Note: the PDK is modified. The flow below ran on IHP SG13G2 with a modified .lib file, in which the cells' delays, pin capacitances and power were randomly rescaled. The results are therefore not those of the original IHP SG13G2. The other PDK files (.lef, .gds, wire RC) are unchanged.

$ cat config.mk
export PLATFORM = ihp-sg13g2
export DESIGN_NAME = crc8_serial_rx
export DESIGN_NICKNAME = d
export VERILOG_FILES = /design/src/rtl/crc8_serial_rx.sv
export SDC_FILE = /design/constraint.sdc
export NUM_CORES = 1
export LEC_CHECK = 0
export BUFFER_PORTS_ARGS = -buffer_cell sg13g2_buf_2
export CAP_MARGIN = 20
export CORE_UTILIZATION = 30
export CTS_CLUSTER_DIAMETER = 120
export DETAILED_ROUTE_END_ITERATION = 7
export LIB_FILES = /design/modified/sg13g2_stdcell_typ_1p20V_25C.lib
export MAX_ROUTING_LAYER = Metal4
export PLACE_DENSITY = 0.46
export SLEW_MARGIN = 20
export SYNTH_ARGS = -nofsm -noshare
export SYNTH_HDL_FRONTEND = slang
export SYNTH_SLANG_ARGS = --single-unit
$ cat constraint.sdc
create_clock -name i_clk -period 1.2 [get_ports i_clk]
set_clock_uncertainty 0.1 [all_clocks]
set_input_delay 0.06 -clock i_clk [delete_from_list [all_inputs] [get_ports i_clk]]
set_output_delay 0.06 -clock i_clk [all_outputs]
set_load 0.03 [all_outputs]
$ cat src/rtl/crc8_serial_rx.sv
`default_nettype none
// ============================================================================
//  Module   : crc8_serial_rx
//  Purpose  : Serial frame receiver with CRC8 check (poly 0x2F, init 0xFF,
//             no final XOR). Deserialises DATA_W payload bits followed by
//             8 CRC bits, MSB first, and reports the frame with a one-cycle
//             strobe plus held pass/fail and CRC values.
//  Revision : 1.0 - initial release
// ============================================================================
module crc8_serial_rx #(
  parameter int DATA_W  = 16,
  parameter int CNT_W   = 7,
  parameter int TMO_CYC = 0,
  parameter int TMO_W   = 8
) (
  input  logic              i_clk,
  input  logic              i_rst,
  input  logic              i_vld,
  input  logic              i_data,
  input  logic              i_sof,
  output logic [DATA_W-1:0] o_data,
  output logic              o_frm_vld,
  output logic              o_crc_ok,
  output logic              o_crc_err,
  output logic [7:0]        o_calc_crc,
  output logic [7:0]        o_rx_crc,
  output logic              o_abort,
  output logic              o_busy
);

  typedef enum logic [1:0] {
    IDLE = 2'd0,
    DATA = 2'd1,
    CRC  = 2'd2
  } state_t;

  localparam logic [CNT_W-1:0] CNT_ONE   = CNT_W'(1);
  localparam logic [CNT_W-1:0] DATA_LAST = CNT_W'(DATA_W - 1);
  localparam logic [CNT_W-1:0] CRC_LAST  = CNT_W'(7);
  localparam logic [TMO_W-1:0] TMO_ONE   = TMO_W'(1);
  localparam logic [TMO_W-1:0] TMO_LAST  = TMO_W'((TMO_CYC > 0) ? (TMO_CYC - 1) : 0);
  localparam logic             TMO_EN    = (TMO_CYC > 0);

  state_t            state;
  logic [7:0]        crc;
  logic [DATA_W-1:0] payload;
  logic [DATA_W-1:0] payload_next;
  logic [6:0]        rx_shift;
  logic [7:0]        rx_crc_next;
  logic [CNT_W-1:0]  bit_cnt;
  logic [TMO_W-1:0]  tmo_cnt;

  // One LFSR step: shift left, fold in 0x2F when (c7 ^ d) is set.
  function automatic logic [7:0] crc8_step(input logic [7:0] c, input logic d);
    logic fb;
    fb = c[7] ^ d;
    crc8_step = {c[6], c[5], c[4] ^ fb, c[3], c[2] ^ fb, c[1] ^ fb, c[0] ^ fb, fb};
  endfunction

  // Payload shift register input; a 1-bit payload simply takes the new bit.
  generate
    if (DATA_W == 1) begin : g_shift_one
      assign payload_next = i_data;
    end else begin : g_shift_wide
      assign payload_next = {payload[DATA_W-2:0], i_data};
    end
  endgenerate

  // Received CRC field including the bit arriving this cycle.
  assign rx_crc_next = {rx_shift, i_data};

  assign o_busy = (state != IDLE);

  // Frame FSM: deserialise, run the CRC, publish results or abort.
  always_ff @(posedge i_clk or posedge i_rst) begin
    if (i_rst) begin
      state      <= IDLE;
      crc        <= 8'hFF;
      payload    <= '0;
      rx_shift   <= '0;
      bit_cnt    <= '0;
      tmo_cnt    <= '0;
      o_data     <= '0;
      o_frm_vld  <= 1'b0;
      o_crc_ok   <= 1'b0;
      o_crc_err  <= 1'b0;
      o_calc_crc <= 8'hFF;
      o_rx_crc   <= 8'h00;
      o_abort    <= 1'b0;
    end else begin
      o_frm_vld <= 1'b0;
      o_abort   <= 1'b0;
      if (i_vld) begin
        tmo_cnt <= '0;
        if (i_sof) begin
          // A start bit always opens a new frame; mid-frame it discards the old one.
          o_abort <= (state != IDLE);
          crc     <= crc8_step(8'hFF, i_data);
          payload <= payload_next;
          if (DATA_W == 1) begin
            state   <= CRC;
            bit_cnt <= '0;
          end else begin
            state   <= DATA;
            bit_cnt <= CNT_ONE;
          end
        end else begin
          case (state)
            DATA: begin
              crc     <= crc8_step(crc, i_data);
              payload <= payload_next;
              if (bit_cnt == DATA_LAST) begin
                state   <= CRC;
                bit_cnt <= '0;
              end else begin
                bit_cnt <= bit_cnt + CNT_ONE;
              end
            end
            CRC: begin
              rx_shift <= rx_crc_next[6:0];
              if (bit_cnt == CRC_LAST) begin
                state      <= IDLE;
                bit_cnt    <= '0;
                o_frm_vld  <= 1'b1;
                o_data     <= payload;
                o_rx_crc   <= rx_crc_next;
                o_calc_crc <= crc;
                o_crc_ok   <= (crc == rx_crc_next);
                o_crc_err  <= (crc != rx_crc_next);
              end else begin
                bit_cnt <= bit_cnt + CNT_ONE;
              end
            end
            default: begin
              // Bits without a start marker are ignored while idle.
            end
          endcase
        end
      end else if (TMO_EN && (state != IDLE)) begin
        // Count idle cycles inside a frame; give up after TMO_CYC of them.
        if (tmo_cnt == TMO_LAST) begin
          o_abort <= 1'b1;
          state   <= IDLE;
          bit_cnt <= '0;
          tmo_cnt <= '0;
        end else begin
          tmo_cnt <= tmo_cnt + TMO_ONE;
        end
      end
    end
  end

endmodule
`default_nettype wire

$ cat ihp-sg13g2_excerpts/config.mk
# From ihp-sg13g2/config.mk (excerpt)
# A value set with ?= is a default, which the design's own settings replace.
export DONT_USE_CELLS += \
sg13g2_lgcp_1 \
sg13g2_sighold \
sg13g2_slgcp_1 \
sg13g2_dfrbp_2
export CORE_MARGIN ?= 17.5
export PLACE_DENSITY ?= 0.65
export MIN_ROUTING_LAYER    ?= Metal2
export MAX_ROUTING_LAYER    ?= Metal5
$ cat ihp-sg13g2_excerpts/tech.lef
# From ihp-sg13g2/lef/sg13g2_tech.lef (excerpt)
LAYER Metal2
  TYPE ROUTING ;
  DIRECTION VERTICAL ;
  PITCH 0.48 ;
  WIDTH 0.20 ;
END Metal2
LAYER Metal3
  TYPE ROUTING ;
  DIRECTION HORIZONTAL ;
  PITCH 0.42 ;
  WIDTH 0.20 ;
END Metal3
LAYER Metal4
  TYPE ROUTING ;
  DIRECTION VERTICAL ;
  PITCH 0.48 ;
  WIDTH 0.20 ;
END Metal4
LAYER Metal5
  TYPE ROUTING ;
  DIRECTION HORIZONTAL ;
  PITCH 0.42 ;
  WIDTH 0.20 ;
END Metal5
# From ihp-sg13g2/lef/sg13g2_stdcell.lef (excerpt)
SITE CoreSite
  CLASS CORE ;
  SIZE 0.48 BY 3.78 ;
END CoreSite
$ cat ihp-sg13g2_excerpts/setRC.tcl
# From ihp-sg13g2/setRC.tcl (excerpt)
# kohm/um and pF/um, for estimates until the routed wires are extracted.
set_layer_rc -layer Metal2 -resistance 2.53519E-03 -capacitance 1.69121E-04
set_layer_rc -layer Metal3 -resistance 1.54329E-03 -capacitance 1.82832E-04
set_layer_rc -layer Metal4 -resistance 6.31424E-04 -capacitance 1.66454E-04
set_layer_rc -layer Metal5 -resistance 6.84051E-04 -capacitance 8.57431E-05
set_wire_rc -signal -resistance 2.07259E-03 -capacitance 1.73072E-04
set_wire_rc -clock -resistance 2.48603E-03 -capacitance 1.44812E-04
$ cat ihp-sg13g2_excerpts/modified/cells.lib
/* modified .lib: these are not the original PDK's values */
/* An excerpt, not the whole library; the values are the modified ones that the flow read. It holds,
   for a selection of cell families, the type with the most total area after synthesis. Some cells
   of the worst setup path after synthesis are included. Delay tables are given for some arcs of
   that path, cut to the rows and columns near its slews and loads. Where several tables fit an
   arc's edges, the slowest sets its delay; tables that set no delay on this path are left out.
   Further tables are examples, with their first few index points only. Other cells, attributes and
   tables are omitted. */
/* /design/modified/sg13g2_stdcell_typ_1p20V_25C.lib (modified) */
library (sg13g2_stdcell_typ_1p20V_25C) {
  delay_model : table_lookup;
  capacitive_load_unit (1,pf);
  leakage_power_unit : "1pW";
  time_unit : "1ns";
  voltage_unit : "1V";
  nom_voltage : 1.2;
  power_lut_template (POWER_7x7ds1) {
    variable_1 : input_transition_time;
    variable_2 : total_output_net_capacitance;
  }
  lu_table_template (TIMING_DELAY_7x7ds1) {
    variable_1 : input_net_transition;
    variable_2 : total_output_net_capacitance;
  }
  power_lut_template (passive_POWER_7x1ds1) {
    variable_1 : input_transition_time;
  }
  cell (sg13g2_a21oi_1) {
    area : 9.072;
    cell_leakage_power : 89.2921;
    pin (Y) {
      direction : "output";
      function : "!((A1*A2)+B1)";
      timing () {
        related_pin : "A1";
        timing_sense : negative_unate;
        timing_type : combinational;
        cell_rise (TIMING_DELAY_7x7ds1) {
          index_1 ("0.0186, 0.0966, 0.174");
          index_2 ("0.001, 0.0234, 0.039");
          values ( \
            "0.0333062, 0.126879, 0.190803", \
            "0.0515799, 0.149925, 0.214149", \
            "0.061583, 0.169301, 0.234343" \
          );
        }
      }
    }
    pin (A1) {
      direction : "input";
      capacitance : 0.0029235;
    }
    pin (A2) {
      direction : "input";
      capacitance : 0.00295801;
    }
    pin (B1) {
      direction : "input";
      capacitance : 0.00279194;
    }
  }
  cell (sg13g2_and2_1) {
    area : 9.072;
    cell_leakage_power : 82.566;
    pin (X) {
      direction : "output";
      function : "(A*B)";
      timing () {
        related_pin : "A";
        timing_sense : positive_unate;
        timing_type : combinational;
        cell_rise (TIMING_DELAY_7x7ds1) {
          index_1 ("0.0186, 0.0966");
          index_2 ("0.001, 0.0234, 0.039");
          values ( \
            "0.0477342, 0.097259, 0.128725", \
            "0.0709108, 0.121136, 0.152548" \
          );
        }
      }
    }
    pin (A) {
      direction : "input";
      capacitance : 0.00282224;
    }
    pin (B) {
      direction : "input";
      capacitance : 0.00281509;
    }
  }
  cell (sg13g2_buf_16) {
    area : 45.36;
    cell_leakage_power : 1177.58;
    pin (X) {
      direction : "output";
      function : "A";
    }
    pin (A) {
      direction : "input";
      capacitance : 0.0245519;
    }
  }
  cell (sg13g2_buf_8) {
    area : 23.5872;
    pin (X) {
      direction : "output";
      function : "A";
      timing () {
        related_pin : "A";
        timing_sense : positive_unate;
        timing_type : combinational;
        cell_fall (TIMING_DELAY_7x7ds1) {
          index_1 ("0.0186, 0.0966, 0.174");
          index_2 ("0.001, 0.1872");
          values ( \
            "0.0579975, 0.118297", \
            "0.0921822, 0.153595", \
            "0.114942, 0.178346" \
          );
        }
      }
    }
    pin (A) {
      direction : "input";
      capacitance : 0.0123347;
    }
  }
  cell (sg13g2_dfrbpq_1) {
    area : 48.9888;
    cell_leakage_power : 260.363;
    pin (Q) {
      direction : "output";
      function : "IQ";
      timing () {
        related_pin : "CLK";
        timing_sense : non_unate;
        timing_type : rising_edge;
        cell_rise (TIMING_DELAY_7x7ds1) {
          index_1 ("0.0186, 0.0966");
          index_2 ("0.001, 0.0234, 0.039");
          values ( \
            "0.104729, 0.148443, 0.177464", \
            "0.129902, 0.174, 0.2031" \
          );
        }
      }
    }
    pin (CLK) {
      direction : "input";
      capacitance : 0.00376676;
      internal_power () {
        rise_power (passive_POWER_7x1ds1) {
          index_1 ("0.0186, 0.0966, 0.174");
          values ( \
            "0.0110468, 0.0106605, 0.0106869" \
          );
        }
      }
    }
    pin (D) {
      direction : "input";
      capacitance : 0.00193068;
    }
    pin (RESET_B) {
      direction : "input";
      capacitance : 0.00691786;
    }
    ff (IQ,IQN) {
      clear : "RESET_B'";
      clocked_on : "CLK";
      next_state : "D";
    }
  }
  cell (sg13g2_inv_1) {
    area : 5.4432;
    cell_leakage_power : 32.7617;
    pin (Y) {
      direction : "output";
      function : "!(A)";
      timing () {
        related_pin : "A";
        timing_sense : negative_unate;
        timing_type : combinational;
        cell_rise (TIMING_DELAY_7x7ds1) {
          index_1 ("0.0186, 0.0966, 0.174");
          index_2 ("0.001, 0.0234");
          values ( \
            "0.0108993, 0.0449954", \
            "0.0211117, 0.0675109", \
            "0.0262134, 0.0853459" \
          );
        }
      }
    }
    pin (A) {
      direction : "input";
      capacitance : 0.00283878;
    }
  }
  cell (sg13g2_mux2_1) {
    area : 18.144;
    cell_leakage_power : 160.12;
    pin (X) {
      direction : "output";
      function : "(!S*A0)+(S*A1)";
      timing () {
        related_pin : "S";
        timing_sense : negative_unate;
        timing_type : combinational;
        when : "(A0 * !A1)";
        cell_rise (TIMING_DELAY_7x7ds1) {
          index_1 ("0.0186, 0.0966");
          index_2 ("0.001, 0.0234, 0.039");
          values ( \
            "0.0612479, 0.0979461, 0.121098", \
            "0.0788974, 0.115651, 0.13881" \
          );
        }
      }
      internal_power () {
        related_pin : "S";
        rise_power (POWER_7x7ds1) {
          index_1 ("0.0186, 0.0966");
          index_2 ("0.001, 0.0234");
          values ( \
            "0.0111644, 0.0116326", \
            "0.0110521, 0.0114965" \
          );
        }
      }
    }
    pin (A0) {
      direction : "input";
      capacitance : 0.00272494;
    }
    pin (A1) {
      direction : "input";
      capacitance : 0.00282692;
    }
    pin (S) {
      direction : "input";
      capacitance : 0.0049493;
    }
  }
  cell (sg13g2_nand2_1) {
    area : 7.2576;
    cell_leakage_power : 76.3709;
    pin (Y) {
      direction : "output";
      function : "!(A*B)";
    }
    pin (A) {
      direction : "input";
      capacitance : 0.00357855;
    }
    pin (B) {
      direction : "input";
      capacitance : 0.00369287;
    }
  }
  cell (sg13g2_nand3b_1) {
    area : 12.7008;
    pin (Y) {
      direction : "output";
      function : "!(!A_N*B*C)";
      timing () {
        related_pin : "C";
        timing_sense : negative_unate;
        timing_type : combinational;
        cell_fall (TIMING_DELAY_7x7ds1) {
          index_1 ("0.0186, 0.0966");
          index_2 ("0.001, 0.0234");
          values ( \
            "0.0349361, 0.11386", \
            "0.0494286, 0.131632" \
          );
        }
      }
    }
    pin (A_N) {
      direction : "input";
      capacitance : 0.00275597;
    }
    pin (B) {
      direction : "input";
      capacitance : 0.00368663;
    }
    pin (C) {
      direction : "input";
      capacitance : 0.0037074;
    }
  }
  cell (sg13g2_nor2b_1) {
    area : 9.072;
    cell_leakage_power : 104.206;
    pin (Y) {
      direction : "output";
      function : "!(A+!B_N)";
    }
    pin (A) {
      direction : "input";
      capacitance : 0.00286501;
    }
    pin (B_N) {
      direction : "input";
      capacitance : 0.00222061;
    }
  }
  cell (sg13g2_nor2b_2) {
    area : 12.7008;
    pin (Y) {
      direction : "output";
      function : "!(A+!B_N)";
      timing () {
        related_pin : "B_N";
        timing_sense : positive_unate;
        timing_type : combinational;
        cell_rise (TIMING_DELAY_7x7ds1) {
          index_1 ("0.0186, 0.0966, 0.174");
          index_2 ("0.001, 0.0468");
          values ( \
            "0.0604891, 0.164766", \
            "0.0897697, 0.194138", \
            "0.109209, 0.214188" \
          );
        }
      }
    }
    pin (A) {
      direction : "input";
      capacitance : 0.00555822;
    }
    pin (B_N) {
      direction : "input";
      capacitance : 0.00262686;
    }
  }
  cell (sg13g2_o21ai_1) {
    area : 9.072;
    cell_leakage_power : 54.4552;
    pin (Y) {
      direction : "output";
      function : "!((A1+A2)*B1)";
      timing () {
        related_pin : "A1";
        timing_sense : negative_unate;
        timing_type : combinational;
        cell_rise (TIMING_DELAY_7x7ds1) {
          index_1 ("0.0186, 0.0966");
          index_2 ("0.001, 0.0234");
          values ( \
            "0.0454522, 0.152066", \
            "0.0648368, 0.174102" \
          );
        }
      }
    }
    pin (A1) {
      direction : "input";
      capacitance : 0.00316926;
    }
    pin (A2) {
      direction : "input";
      capacitance : 0.00314016;
    }
    pin (B1) {
      direction : "input";
      capacitance : 0.00301705;
    }
  }
  cell (sg13g2_or2_1) {
    area : 9.072;
    pin (X) {
      direction : "output";
      function : "(A+B)";
      timing () {
        related_pin : "A";
        timing_sense : positive_unate;
        timing_type : combinational;
        cell_fall (TIMING_DELAY_7x7ds1) {
          index_1 ("0.0186, 0.0966");
          index_2 ("0.001, 0.0234");
          values ( \
            "0.0472914, 0.0802618", \
            "0.0622649, 0.0956546" \
          );
        }
      }
    }
    pin (A) {
      direction : "input";
      capacitance : 0.00340687;
    }
    pin (B) {
      direction : "input";
      capacitance : 0.00317003;
    }
  }
  cell (sg13g2_or4_1) {
    area : 14.5152;
    cell_leakage_power : 112.939;
    pin (X) {
      direction : "output";
      function : "(A+B+C+D)";
    }
    pin (A) {
      direction : "input";
      capacitance : 0.00357123;
    }
    pin (B) {
      direction : "input";
      capacitance : 0.00344607;
    }
    pin (C) {
      direction : "input";
      capacitance : 0.00340086;
    }
    pin (D) {
      direction : "input";
      capacitance : 0.00328756;
    }
  }
  cell (sg13g2_xor2_1) {
    area : 14.5152;
    cell_leakage_power : 118.283;
    pin (X) {
      direction : "output";
      function : "(A^B)";
      timing () {
        related_pin : "A";
        timing_sense : non_unate;
        timing_type : combinational;
        cell_rise (TIMING_DELAY_7x7ds1) {
          index_1 ("0.0186, 0.0966, 0.174");
          index_2 ("0.001, 0.0234");
          values ( \
            "0.0317121, 0.10296", \
            "0.0471634, 0.120834", \
            "0.056619, 0.13588" \
          );
        }
      }
      internal_power () {
        related_pin : "B";
        rise_power (POWER_7x7ds1) {
          index_1 ("0.0186, 0.0966");
          index_2 ("0.001, 0.0234");
          values ( \
            "0.0120971, 0.0113843", \
            "0.0109108, 0.0108163" \
          );
        }
      }
    }
    pin (A) {
      direction : "input";
      capacitance : 0.00735395;
    }
    pin (B) {
      direction : "input";
      capacitance : 0.00657358;
    }
  }
}
Results with the modified .lib:
# Use of the excerpt's cells after synthesis

Instances and area:

| cell             | number | area (sq um) |
|---|---|---|
| dfrbpq_1         | 76     | 3723.1 |
| mux2_1           | 55     | 997.9 |
| xor2_1           | 13     | 188.7 |
| o21ai_1          | 19     | 172.4 |
| buf_16           | 3      | 136.1 |
| nand2_1          | 15     | 108.9 |
| inv_1            | 17     | 92.5 |
| nor2b_1          | 6      | 54.4 |
| a21oi_1          | 5      | 45.4 |
| or4_1            | 3      | 43.5 |
| and2_1           | 4      | 36.3 |
| nor2b_2          | 2      | 25.4 |
| buf_8            | 1      | 23.6 |
| or2_1            | 2      | 18.1 |
| nand3b_1         | 1      | 12.7 |
| other types (14) | 34     | 359.1 |
| all cells        | 256    | 6038.2 |

# Cell delays on the worst setup path before layout

OpenSTA, ideal clock, no wires.

Path kind: flip-flop to flip-flop
Clock arrival at the launching flip-flop: 0.0000 ns

Arc by arc:

| cell     | timing arc | edges        | input slew (ns) | fanout | load capacitance (pF) | cell delay (ns) |
|---|---|---|---|---|---|---|
| dfrbpq_1 | CLK to Q   | rise to rise | 0.0000          | 6      | 0.0222                | 0.1400 |
| nor2b_2  | B_N to Y   | rise to rise | 0.0660          | 3      | 0.0106                | 0.1002 |
| nand3b_1 | C to Y     | rise to fall | 0.0507          | 5      | 0.0160                | 0.0948 |
| or2_1    | A to X     | fall to fall | 0.0922          | 1      | 0.0121                | 0.0780 |
| buf_8    | A to X     | fall to fall | 0.0279          | 7      | 0.0898                | 0.0909 |
| buf_16   | A to X     | fall to fall | 0.0449          | 10     | 0.0490                | 0.0775 |
| mux2_1   | S to X     | fall to rise | 0.0239          | 1      | 0.0019                | 0.0639 |

Data arrival time: 0.6454 ns
Data required time: 1.0233 ns
Path slack: 0.3780 ns

Results with the modified .lib:
==> flow_summary.yaml <==
logic_synthesis:
  avgSynthCellArea_um2: 23.6
  synth_cell_types: 29
  yosysWarnings: 1
  ys_seq_area_share_pct: 61.7
  synth_nets: 261
  netlist_area_mm2: 0.00604
  netlist_instances: 256
  synth-simple-area-share_pct: 8.02
  yosys-top-cells-area: "dfrbpq_1 (62%), mux2_1 (17%), xor2_1 (3.1%), o21ai_1 (2.9%), buf_16 (2.3%)"
  synth_comb_area_leader: "multiplexers"
  yosys_register_bits: 76
  synthMuxAreaShare_pct: 16.5
  synth_top_cell_by_area: "dfrbpq_1"
  synth_top_area_share_pct: 61.7
  yosys.area_share.xor_xnor_pct: 4.33
  synth-compound-area-share_pct: 4.36
run_status:
  outcome: "finished, violations left"
  violations: "max-fanout violations"
clock_tree:
  cts_max_level: 4
  cts_setup_buffers: 0
  path_clk_slew_ns: 0.03
  cts_max_path_buffers: 2
  cts_buffers: 17
  cts_tree: "done"
  clock-sinks: 76
  cts_resized: 0
  cts-root-buf: "buf_8"
  hold_buffers: 5
  clk_latency_ns: 0.32
timing:
  slew-limit-headroom_pct: 83.6
  min_period_ns: 1.01
  tns_ns: 0
  slew_violations: 0
  clock.fmax_mhz: 995
  hold_viol: 0
  setup_viol: 0
  rsz0062_at_grt: "false"
  fanout_violations: 1
  period_share_pct: 83.8
  tightest_slew_ns: 0.410
global_route:
  grt_first_pass_wirelength_mm: 15.3
  antenna_found_initial: 0
  grt_start_max_net_pins: 17
  grt_remaining_overflow: 0
  track_usage_pct: 6.08
  grt_pass1_vias: 2303
die:
  core.rowCount: 37
  fp.dieW_um: 177
  die_h_um: 177
  ios: 42
  die-area_mm2: 0.0313
  core-area_mm2: 0.0198
  start_util_pct: 30.5
  nWellTaps: 0
place:
  gp_congestion: 0.564
  place.port_buffers: 41
  dp_cells: 314
  dp_hpwl_mm: 7.03
route:
  drt_wl_total_mm: 9.48
  drt-initial-drc-count: 63
  drc_errors: 0
  ant_nets: 0
  vias: 2006
  wire_per_inst_um: 27.9
  drtPass1Iterations: 4
  via_per_inst: 5.90
power_and_ir_drop:
  max-vdd-ir-drop_mv: 15.7
  power_density_mw_per_mm2: 1180
  power_leakage_nw: 543
  power_mw: 8.66
setup_path:
  critPathKind: "in -> async"
  critPathLaunchType: "primary input"
  cp.arrival_ns: 1.11
  startpoint: "i_rst"
  critical_path_required_ns: 1.31
  cp_max_fo: 8
  end_kind: "asynchronous set/reset pin"
  reg2reg_from: "state[0]"
cells_and_area:
  layout_commonest_cell: "dfrbpq_1"
  fillCellCount: 1235
  final_cell_mix: "dfrbpq_1 (76), mux2_1 (55), buf_2 (53), o21ai_1 (19), inv_1 (17)"
  diodes: 0
  area_growth_pct: 21.1
  fin_nets: 343
  drive_above_1_share_pct: 22.4
  stdcell_count: 340
worst_hold_path:
  min_path_type: "reg -> reg"
  hp-start: "payload[15]"
run:
  maxCapViolCount: 0
==> worst paths after layout <==
check	to	slack (ns)	cells past startpoint
worst max-delay path	o_rx_crc[7]	0.19	6
worst min-delay path	o_data[15]	0.09	1
worst max register to register	crc[1]	0.21	5
worst min register to register	o_data[15]	0.09	1
max in group i_clk	o_abort	0.20	6
min in group asynchronous	o_data[7]	0.23	3
==> cell usage after synthesis <==
cell,count
or4_1,3
buf_2,3
mux2_1,55
nor4_1,1
nor2b_2,2
nand3_1,5
nor2_1,4
a21o_1,1
buf_4,1
inv_1,17
buf_16,3
buf_8,1
a21oi_1,5
nand2b_1,1
nor2b_1,6
nor3_1,2
buf_1,2
nor3_2,1
and2_1,4
a22oi_1,3
dfrbpq_1,76
nand2_1,15
and3_1,1
nand3b_1,1
o21ai_1,19
xnor2_1,5
nand4_1,4
xor2_1,13
or2_1,2
==> stage by stage <==
step | area [um^2] | util (%) | setup WS (ns) | hold WS, ns
after floorplan | 6040 | - | 0.00502 | 0.0263
after detailed placement | 6440 | 32.5 | 0.188 | 0.0899
after global placement | 6440 | 32.5 | 0.170 | 0.0845
final | 7310 | 36.9 | 0.195 | 0.0927
after global routing | 7310 | 36.9 | 0.101 | 0.0991
after CTS | 7310 | 36.9 | 0.157 | 0.0952
==> report_power, final <==
part / internal (mW) / switching, mW / total (mW)
Combinational: 0.283 / 0.157 / 0.440
Sequential: 3.78 / 0.160 / 3.94
Clock: 3.21 / 1.06 / 4.28
==> sequential cells by signal (all words and copies together), names as in the netlist, 2 cells and up <==
signal,cells
rx_shift,7
o_data,16
payload,16
o_calc_crc,8
crc,8
bit_cnt,7
state,2
o_rx_crc,8
==> per-layer routing <==
| layer | vias to the layer above | global-route usage [%] | wire [um] |
|---|---|---|---|
| Metal1 | 1107 | - | - |
| Metal2 | 889 | 10.4 | 5120 |
| Metal3 | 10 | 7.41 | 4310 |
| Metal4 | 0 | 0 | 44 |
| Metal5 | - | - | 0 |
==> logic make-up (layout without fill, tap and decap cells) <==
family / count (synthesis) / count (layout)
xor+xnor: 18 / 18
simple gates: 52 / 52
flops: 76 / 76
buf+inv: 27 / 111
mux: 55 / 55
compound gates: 28 / 28
==> worst max-delay path, stage by stage <==
cell and delay, ns:
dlygate4sd3_1 0.33, buf_2 0.07, inv_1 0.10, buf_4 0.12, buf_1 0.21, buf_2 0.22
==> cell type report <==
| class | instances | area [um^2] | share of cell area (%) |
|---|---|---|---|
| Timing Repair Buffer | 73 | 704 | 9.63 |
| Clock buffer | 21 | 786 | 10.7 |
| Inverter | 17 | 92.5 | 1.27 |
| Sequential cell | 76 | 3720 | 50.9 |
| Multi-Input combinational cell | 153 | 2010 | 27.4 |
No activity file was read; power rests on OpenSTA's default activity.
